`config.mk`:
```
export PLATFORM = ihp-sg13g2
export DESIGN_NAME = hus_dac_tx_flat
export DESIGN_NICKNAME = d
export VERILOG_FILES = /design/src/rtl/hus_dac_tx_pkg.sv /design/src/rtl/hus_dac_tx_if.sv /design/src/rtl/hus_dac_tx_clkgen.sv /design/src/rtl/hus_dac_tx.sv /design/src/flat_wrapper.sv
export SDC_FILE = /design/constraint.sdc
export NUM_CORES = 1
export LEC_CHECK = 0
export BUFFER_PORTS_ARGS = -buffer_cell sg13g2_buf_2
export CORE_UTILIZATION = 50
export CTS_CLUSTER_DIAMETER = 80
export DETAILED_ROUTE_END_ITERATION = 10
export PLACE_DENSITY = 0.76
export SLEW_MARGIN = 5
export SYNTH_ARGS = -nofsm -noshare
export SYNTH_HDL_FRONTEND = slang
export SYNTH_SLANG_ARGS = --single-unit
```
`constraint.sdc`:
```
create_clock -name clk -period 2.7 [get_ports clk]
set_input_delay 0.54 -clock clk [delete_from_list [all_inputs] [get_ports clk]]
set_output_delay 0.54 -clock clk [all_outputs]
set_load 0.01 [all_outputs]
```
`src/rtl/hus_dac_tx_pkg.sv`:
```
`default_nettype none
// ============================================================================
// hus_dac_tx_pkg : shared defaults and channel indices for the HUS DAC path
// Rev 1.0
// ============================================================================
package hus_dac_tx_pkg;

   localparam int HUS_DW      = 16;
   localparam int HUS_BCK_DIV = 4;
   localparam int HUS_NUM_CH  = 2;
   localparam int CH_L        = 0;
   localparam int CH_R        = 1;

   // Counter width for a modulo-n count; never narrower than one bit.
   function automatic int hus_cnt_w(input int n);
      return (n > 1) ? $clog2(n) : 1;
   endfunction

endpackage
`default_nettype wire

```
`src/rtl/hus_dac_tx_if.sv`:
```
`default_nettype none
// ============================================================================
// hus_dac_tx_if : sample write strobe side plus serial DAC and status outputs
// Rev 1.0
// ============================================================================
interface hus_dac_tx_if
   import hus_dac_tx_pkg::*;
#(
   parameter int DW = HUS_DW
) ();

   logic          enable;
   logic [1:0]    dac_we;
   logic [DW-1:0] dac_data;
   logic          dac_bck;
   logic          dac_ws;
   logic          dac_dat;
   logic          frame_stb;
   logic [1:0]    underrun;
   logic [1:0]    overrun;

   modport master (
      output enable, dac_we, dac_data,
      input  dac_bck, dac_ws, dac_dat, frame_stb, underrun, overrun
   );

   modport slave (
      input  enable, dac_we, dac_data,
      output dac_bck, dac_ws, dac_dat, frame_stb, underrun, overrun
   );

endinterface
`default_nettype wire

```
`src/rtl/hus_dac_tx_clkgen.sv`:
```
`default_nettype none
// ============================================================================
// hus_dac_tx_clkgen : BCK divider and falling-edge shift strobe, enable gated
// Rev 1.0
// ============================================================================
module hus_dac_tx_clkgen
   import hus_dac_tx_pkg::*;
#(
   parameter int BCK_DIV = HUS_BCK_DIV
) (
   input  logic clk,
   input  logic rst,
   input  logic i_enable,
   output logic o_bck,
   output logic o_shift_ev
);

   localparam int                 c_div_w    = hus_cnt_w(BCK_DIV);
   localparam logic [c_div_w-1:0] c_div_last = c_div_w'(BCK_DIV - 1);

   logic [c_div_w-1:0] r_div_cnt;
   logic               r_bck;
   logic               w_tc;

   assign w_tc = (r_div_cnt == c_div_last);

   always_ff @(posedge clk or posedge rst) begin
      if (rst) begin
         r_div_cnt <= '0;
         r_bck     <= 1'b0;
      end else if (!i_enable) begin
         r_div_cnt <= '0;
         r_bck     <= 1'b0;
      end else if (w_tc) begin
         r_div_cnt <= '0;
         r_bck     <= ~r_bck;
      end else begin
         r_div_cnt <= r_div_cnt + 1'b1;
      end
   end

   assign o_bck = r_bck;

   // Combinational so the shifter updates on the very edge where BCK falls.
   assign o_shift_ev = i_enable & w_tc & r_bck;

endmodule
`default_nettype wire

```
`src/rtl/hus_dac_tx.sv`:
```
`default_nettype none
// ============================================================================
// hus_dac_tx : holds L/R samples and serialises them as I2S / left-justified
// Rev 1.0
// ============================================================================
module hus_dac_tx
   import hus_dac_tx_pkg::*;
#(
   parameter int BCK_DIV   = HUS_BCK_DIV,
   parameter int DW        = HUS_DW,
   parameter int I2S_DELAY = 1
) (
   input  logic        clk,
   input  logic        reset,
   hus_dac_tx_if.slave bus
);

   localparam int                 c_frame_bits = 2 * DW;
   localparam int                 c_cnt_w      = hus_cnt_w(c_frame_bits);
   localparam logic [c_cnt_w-1:0] c_cnt_last   = c_cnt_w'(c_frame_bits - 1);
   localparam logic [c_cnt_w-1:0] c_load_cnt   = c_cnt_w'(I2S_DELAY);
   localparam logic [c_cnt_w-1:0] c_ws_cnt     = c_cnt_w'(DW);

   logic                    w_bck;
   logic                    w_shift_ev;
   logic                    w_load;
   logic [c_cnt_w-1:0]      w_bit_nxt;
   logic [c_cnt_w-1:0]      r_bit_cnt;
   logic                    r_ws;
   logic [c_frame_bits-1:0] r_sh;
   logic                    r_frame_stb;
   logic [DW-1:0]           r_hold [HUS_NUM_CH];
   logic [1:0]              r_pend;
   logic [1:0]              r_underrun;
   logic [1:0]              r_overrun;

   hus_dac_tx_clkgen #(
      .BCK_DIV    (BCK_DIV)
   ) u_clkgen (
      .clk        (clk),
      .rst        (reset),
      .i_enable   (bus.enable),
      .o_bck      (w_bck),
      .o_shift_ev (w_shift_ev)
   );

   assign w_bit_nxt = (r_bit_cnt == c_cnt_last) ? '0 : r_bit_cnt + 1'b1;
   assign w_load    = w_shift_ev & (w_bit_nxt == c_load_cnt);

   // A write landing on the load edge is kept pending for the next frame,
   // while the shifter still takes the previous hold value.
   always_ff @(posedge clk or posedge reset) begin
      if (reset) begin
         r_hold[CH_L] <= '0;
         r_hold[CH_R] <= '0;
         r_pend       <= '0;
         r_underrun   <= '0;
         r_overrun    <= '0;
      end else begin
         for (int ch = 0; ch < HUS_NUM_CH; ch++) begin
            if (bus.dac_we[ch]) begin
               r_hold[ch] <= bus.dac_data;
            end
            if (w_load) begin
               r_pend[ch]     <= bus.dac_we[ch];
               r_underrun[ch] <= ~r_pend[ch] & ~bus.dac_we[ch];
               r_overrun[ch]  <= 1'b0;
            end else begin
               r_underrun[ch] <= 1'b0;
               r_overrun[ch]  <= r_pend[ch] & bus.dac_we[ch];
               if (bus.dac_we[ch]) begin
                  r_pend[ch] <= 1'b1;
               end
            end
         end
      end
   end

   always_ff @(posedge clk or posedge reset) begin
      if (reset) begin
         r_bit_cnt   <= '0;
         r_ws        <= 1'b0;
         r_sh        <= '0;
         r_frame_stb <= 1'b0;
      end else if (!bus.enable) begin
         r_bit_cnt   <= '0;
         r_ws        <= 1'b0;
         r_sh        <= '0;
         r_frame_stb <= 1'b0;
      end else begin
         r_frame_stb <= w_load;
         if (w_shift_ev) begin
            r_bit_cnt <= w_bit_nxt;
            r_ws      <= (w_bit_nxt >= c_ws_cnt);
            if (w_load) begin
               r_sh <= {r_hold[CH_L], r_hold[CH_R]};
            end else begin
               r_sh <= {r_sh[c_frame_bits-2:0], 1'b0};
            end
         end
      end
   end

   assign bus.dac_bck   = w_bck;
   assign bus.dac_ws    = r_ws;
   assign bus.dac_dat   = r_sh[c_frame_bits-1];
   assign bus.frame_stb = r_frame_stb;
   assign bus.underrun  = r_underrun;
   assign bus.overrun   = r_overrun;

endmodule
`default_nettype wire

```
`src/flat_wrapper.sv`:
```
// flat-port wrapper written by rule: the top's interface ports become plain ports
module hus_dac_tx_flat import hus_dac_tx_pkg::*;
#(
   parameter int BCK_DIV   = HUS_BCK_DIV,
   parameter int DW        = HUS_DW,
   parameter int I2S_DELAY = 1
)
  (clk, reset, bus_enable, bus_dac_we, bus_dac_data, bus_dac_bck, bus_dac_ws, bus_dac_dat, bus_frame_stb, bus_underrun, bus_overrun);
  hus_dac_tx_if #(.DW(DW)) bus_i ();
  input  logic clk;
  input  logic reset;
  input wire logic [$bits(bus_i.enable)-1:0] bus_enable;
  input wire logic [$bits(bus_i.dac_we)-1:0] bus_dac_we;
  input wire logic [$bits(bus_i.dac_data)-1:0] bus_dac_data;
  output wire logic [$bits(bus_i.dac_bck)-1:0] bus_dac_bck;
  output wire logic [$bits(bus_i.dac_ws)-1:0] bus_dac_ws;
  output wire logic [$bits(bus_i.dac_dat)-1:0] bus_dac_dat;
  output wire logic [$bits(bus_i.frame_stb)-1:0] bus_frame_stb;
  output wire logic [$bits(bus_i.underrun)-1:0] bus_underrun;
  output wire logic [$bits(bus_i.overrun)-1:0] bus_overrun;
  assign bus_i.enable = bus_enable;
  assign bus_i.dac_we = bus_dac_we;
  assign bus_i.dac_data = bus_dac_data;
  assign bus_dac_bck = bus_i.dac_bck;
  assign bus_dac_ws = bus_i.dac_ws;
  assign bus_dac_dat = bus_i.dac_dat;
  assign bus_frame_stb = bus_i.frame_stb;
  assign bus_underrun = bus_i.underrun;
  assign bus_overrun = bus_i.overrun;
  hus_dac_tx #(.BCK_DIV(BCK_DIV), .DW(DW), .I2S_DELAY(I2S_DELAY)) u_core (.clk(clk), .reset(reset), .bus(bus_i));
endmodule
```
# Yosys cells after proc, flatten, opt, wreduce, memory -nomap -nowiden
# Index checks and enable logic that the tools add are counted.
# word_totals
reg_bits	80
latch_bits	0
ram_bits	0
romBits	0
in_bits	21
output_inout_bits	8
wordCells	55
n_memories	0
# op_classes
add_sub_neg	2
multipliers	0
div_mod_pow	0
n_lt_le_gt_ge	1
n_eq_ne	5
shift	0
n_mux	21
n_bitwise	12
n_reduce_logical	2
# ops
cell	count
two-way mux 32 bit	3
two-way mux 5 bit	3
two-way mux 1 bit	13
bitwise AND 1 bit	7
adder 5 x 1 -> 5 bit (second input constant)	1
== test 5 x 1 -> 1 bit (second input constant)	1
== test 5 bit (second input constant)	1
greater-or-equal comparator 5 bit (second input constant)	1
NOT 1 bit	5
two-way mux 2 bit	2
inequality test 2 x 1 -> 1 bit (second input constant)	2
nonzero test 2 bit	2
adder 2 x 1 -> 2 bit (second input constant)	1
== test 2 bit (second input constant)	1

# Longest topological paths before layout
# depth
word_depth	7
ltp_mapped	7
ltp_nobuf	4

# Modules after synthesis
# A second synthesis with hierarchy kept.
# unflattened
hier_cells	300
area_unflattened_um2	6564.5
# by_module_without_submodules
mod	instances	cells_per_inst	area_each_um2	seq_area_each_um2
hus_dac_tx	1	288	6323.1	3723.1
hus_dac_tx_clkgen	1	12	241.3	147.0

# Least setup slack after synthesis
# No wires, ideal clock.
# synth_timing
path_type	input to register
startpoint	input bus_dac_we[0]
endpoint	register u_core.r_hold[16] in the netlist's numbering
setup_time_ps	122
arrival_ps	1147
required_ps	2578
slack_ps	1431
path_stages	3
n_path_buf	2
cell_sequence	buf_1 -> buf_1 -> mux2_1
# synth_rtl
element	line_no	source
start: declaration	flat_wrapper.sv:13	input wire logic [$bits(bus_i.dac_we)-1:0] bus_dac_we;
end signal: indexed assignment	hus_dac_tx.sv:62	r_hold[ch] <= bus.dac_data;
end: declaration	hus_dac_tx.sv:32	logic [DW-1:0] r_hold [HUS_NUM_CH];
# No word-level cell between the ends.

# Worst setup path after layout
# layout_timing
startpoint	register u_core.u_clkgen.r_div_cnt[0]
endpoint	register u_core.r_sh[23]
# layout_between
elab_chain_len	7
elab_cells_between_ends	8
cone_classes	2 x eq/ne; 3 x mux; 3 x bitwise
# layout_rtl
element	line_no	source
start: declaration	hus_dac_tx_clkgen.sv:21	logic [c_div_w-1:0] r_div_cnt;
start signal: assignment	hus_dac_tx_clkgen.sv:38	r_div_cnt <= r_div_cnt + 1'b1;
== test 2 bit (*)	hus_dac_tx_clkgen.sv:25	assign w_tc = (r_div_cnt == c_div_last);
bitwise AND 1 bit (*) (2 in a row)	hus_dac_tx_clkgen.sv:45	assign o_shift_ev = i_enable & w_tc & r_bck;
bitwise AND 1 bit	hus_dac_tx.sv:48	assign w_load = w_shift_ev & (w_bit_nxt == c_load_cnt);
two-way mux 32 bit	hus_dac_tx.sv:95	if (w_load) begin
two-way mux 32 bit	hus_dac_tx.sv:92	if (w_shift_ev) begin
two-way mux 32 bit	hus_dac_tx.sv:85	end else if (!bus.enable) begin
end signal: assignment	hus_dac_tx.sv:96	r_sh <= {r_hold[CH_L], r_hold[CH_R]};
end signal: assignment	hus_dac_tx.sv:98	r_sh <= {r_sh[c_frame_bits-2:0], 1'b0};
end: declaration	hus_dac_tx.sv:30	logic [c_frame_bits-1:0] r_sh;
# Every way passes the cells marked *; elsewhere a longest branch is shown, timed or not. The select of a mux whose other input is x is not followed.
# A chain may end at the register's enable or synchronous reset.

==> results.sh <==
export IMPL_status="finished with violations"
export IMPL_violations="fanout limit"
export IMPL_final_util=0.568
export IMPL_regToRegStartpoint="u_core.u_clkgen.r_div_cnt[0]"
export IMPL_syn_nets=319
export IMPL_period_minus_slack_ns=1.47
export IMPL_antenna_left=0
export IMPL_p_seq_frac=0.669
export IMPL_syn_to_final_growth_pct=11.4
export IMPL_core_area_sq_um=12100
export IMPL_clockBufferDepth=2
export IMPL_crit_end="u_core.r_sh[23]"
export IMPL_drv_fanout=1
export IMPL_fmaxAchievable_mhz=680
export IMPL_finalSetupTns_ns=0
export IMPL_yosysWarnings=1
export IMPL_htree_levels=4
export IMPL_clk_pin_slew_worst_paths_ns=0.03
export IMPL_cts_buffers=17
export IMPL_worst_pin_slew_ns=0.289
export IMPL_ios=29
export IMPL_stdcell_area_sq_um=6870
export IMPL_synthFlopType="dfrbpq_1"
export IMPL_die_x_um=146
export IMPL_critPathRequiredTime_ns=2.91
export IMPL_route_detailed_drc=0
export IMPL_cp_slowest_cell="and3_1"
export IMPL_switching_share=0.139
export IMPL_crit_top_cell="buf_1"
export IMPL_overflow=0
export IMPL_hp_class="flop to flop"
export IMPL_crit_path_cell_trace="and3_1, and2_1, buf_1, buf_1, buf_1, nand3_1, nand3_1"
export IMPL_first_iter_violations=119
export IMPL_ff2ff_path_depth=7
export IMPL_clkLatencyLatePin_ns=0.33
export IMPL_cts_resized=0
export IMPL_grtUsageTotal=0.0610
export IMPL_hold_violations=0
export IMPL_nets=382
export IMPL_synthDistinctLibCells=21
export IMPL_r2r_end="u_core.r_sh[23]"
export IMPL_syn_inst=298
export IMPL_place_ws_ns=1.11
export IMPL_cellPowerDensity_nw_per_um2=358
export IMPL_port_buffer_count=28
export IMPL_post_dp_cell_area_sq_um=6470
export IMPL_grt_pass1_vias=2481
export IMPL_fp_dieH_um=146
export IMPL_crit_start="u_core.u_clkgen.r_div_cnt[0]"
export IMPL_synthTopCellsByCount="nand3_1 (94), dfrbpq_1 (79), nand2_1 (36)"
export IMPL_synth_most_common_cell="nand3_1"
export IMPL_cts_hold_buffers=0
export IMPL_slew_headroom=0.885
export IMPL_rows=29
export IMPL_synth_avg_cell_area_sq_um=20.7
export IMPL_yosysTopAreaCell="dfrbpq_1"
export IMPL_cts_root_buf="buf_4"
export IMPL_dieArea_sq_um=21300
export IMPL_dp_cells=342
export IMPL_path_buf_inv=3
export IMPL_crit_path_max_fanout=8
export IMPL_cp_arrival_ns=1.68
export IMPL_clkPwrFrac=0.295
export IMPL_antenna_cells=0
export IMPL_grt_start_max_net_pins=17
export IMPL_ir_worst_vdd_v=0.00266
export IMPL_setup_ws_ns=1.23
export IMPL_power_mw=2.46
export IMPL_crit_family="simple AND/OR/NAND/NOR gates"
export IMPL_comb_power_share=0.036
export IMPL_start_util=0.510
export IMPL_yosysTopAreaCellShare=0.627
export IMPL_power_leakage_nw=373
export IMPL_routedWlPerCell_um=24.5
export IMPL_cp_slowest_stage_delay_ns=0.23
export IMPL_drv_cap=0
export IMPL_taps=0
export IMPL_skew_ns=0.00528
export IMPL_routed_via_density=6.34
export IMPL_grt_pass1_wl_um=14700
export IMPL_num_vias=2281
export IMPL_worst_path_stages=7
export IMPL_synth_seq_cells=79
export IMPL_switching_power_mw=0.343
export IMPL_rsz0062_at_grt="no"
export IMPL_timing_final_crit_share=0.544
export IMPL_hpwl_um=6600
export IMPL_critPathCaptureType="flop"
export IMPL_synth_area_sq_um=6170
export IMPL_fin_cells=360
export IMPL_postCtsSetupBuffers=0
export IMPL_critPathLaunchType="flop"
export IMPL_timing_reg2reg_setup_slack_ns=1.23
export IMPL_antenna_found_initial=0
export IMPL_synthTopCellsByArea="dfrbpq_1 (63%), nand3_1 (14%), mux2_1 (9.1%)"
export IMPL_setup_viol=0
export IMPL_dr_pass1_iters=4
export IMPL_whs_ns=0.266
export IMPL_cts_sinks=79
export IMPL_gp_congestion=0.467
export IMPL_critPathKind="flop to flop"
export IMPL_slew_viol_final=0
export IMPL_cts_tree="done"
export IMPL_p_int_mw=2.12
export IMPL_layout_drive_gt1_share=0.139
export IMPL_ys_seq_area_frac=0.627
export IMPL_wl_um=8810
==> kinds of logic after synthesis <==
group           count (synthesis)  share of synthesized area
xor+xnor                        7                     0.0165
buf+inv                        26                     0.0409
compound gates                  4                    0.00706
simple gates                  151                      0.217
flops                          79                      0.627
mux                            31                     0.0912
==> sequential cells by signal, indices dropped and copies added (netlist names) <==
register,flops
u_core.r_hold,32
u_core.r_sh,32
u_core.r_bit_cnt,4
u_core.bus.overrun,2
u_core.bus.underrun,2
u_core.r_pend,2
u_core.u_clkgen.r_div_cnt,2
u_core.bus.dac_ws,1
u_core.bus.frame_stb,1
u_core.u_clkgen.o_bck,1
==> worst register-to-register path, stage delays in order (launching register included) <==
cell and delay (ns):
dfrbpq_1 0.22, and3_1 0.23, and2_1 0.19, buf_1 0.17, buf_1 0.16, buf_1 0.18
nand3_1 0.12, nand3_1 0.06
==> worst min path at each step <==
stage                      from                      to  slack, ns  cells past startpoint
2_1_floorplan  u_core.r_pend[0]  u_core.bus.underrun[0]       0.25                      1
3_3_place_gp   u_core.r_pend[1]  u_core.bus.underrun[1]       0.25                      1
3_5_place_dp   u_core.r_pend[1]  u_core.bus.underrun[1]       0.26                      1
4_1_cts        u_core.r_pend[1]  u_core.bus.underrun[1]       0.27                      1
5_1_grt        u_core.r_pend[1]  u_core.bus.underrun[1]       0.28                      1
6_report       u_core.r_pend[1]  u_core.bus.underrun[1]       0.27                      1
==> power groups by stage <==
| stage | Combinational, mW | Sequential [mW] | Clock [mW] |
|---|---|---|---|
| floorplan | 0.0591 | 1.66 | 0 |
| global placement | 0.0863 | 1.66 | 0 |
| detailed placement | 0.0886 | 1.66 | 0 |
| CTS | 0.0894 | 1.65 | 0.739 |
| global route | 0.0975 | 1.65 | 0.783 |
| finish | 0.0885 | 1.65 | 0.727 |
==> layout make-up <==
type                       count  area (sq um)
timing repair buffer          67           541
inverter                       3          16.3
clock inverter                 1          5.44
multi-input combinational    193          2050
clock buffer                  17           392
sequential                    79          3870
fill                         618          5230
==> metal layers <==
metal	GRT usage	vias up	routed length [um]
Metal2	0.156	1045	5080
Metal1	-	1221	-
Metal4	0	3	62
Metal5	0	-	17
Metal3	0.0952	12	3650
==> cell usage in the layout (no fill, tap or decap), types with 2 or more instances in the layout <==
| master | n |
|---|---|
| buf_1 | 37 |
| inv_1 | 4 |
| mux2_1 | 31 |
| nor3_1 | 2 |
| and2_1 | 9 |
| buf_2 | 30 |
| o21ai_1 | 2 |
| xnor2_1 | 5 |
| dfrbpq_1 | 79 |
| a21o_1 | 2 |
| nor2b_1 | 2 |
| xor2_1 | 2 |
| buf_8 | 16 |
| nand3_1 | 94 |
| and3_1 | 3 |
| nand2_1 | 36 |
(Power assumes the default switching activity.)
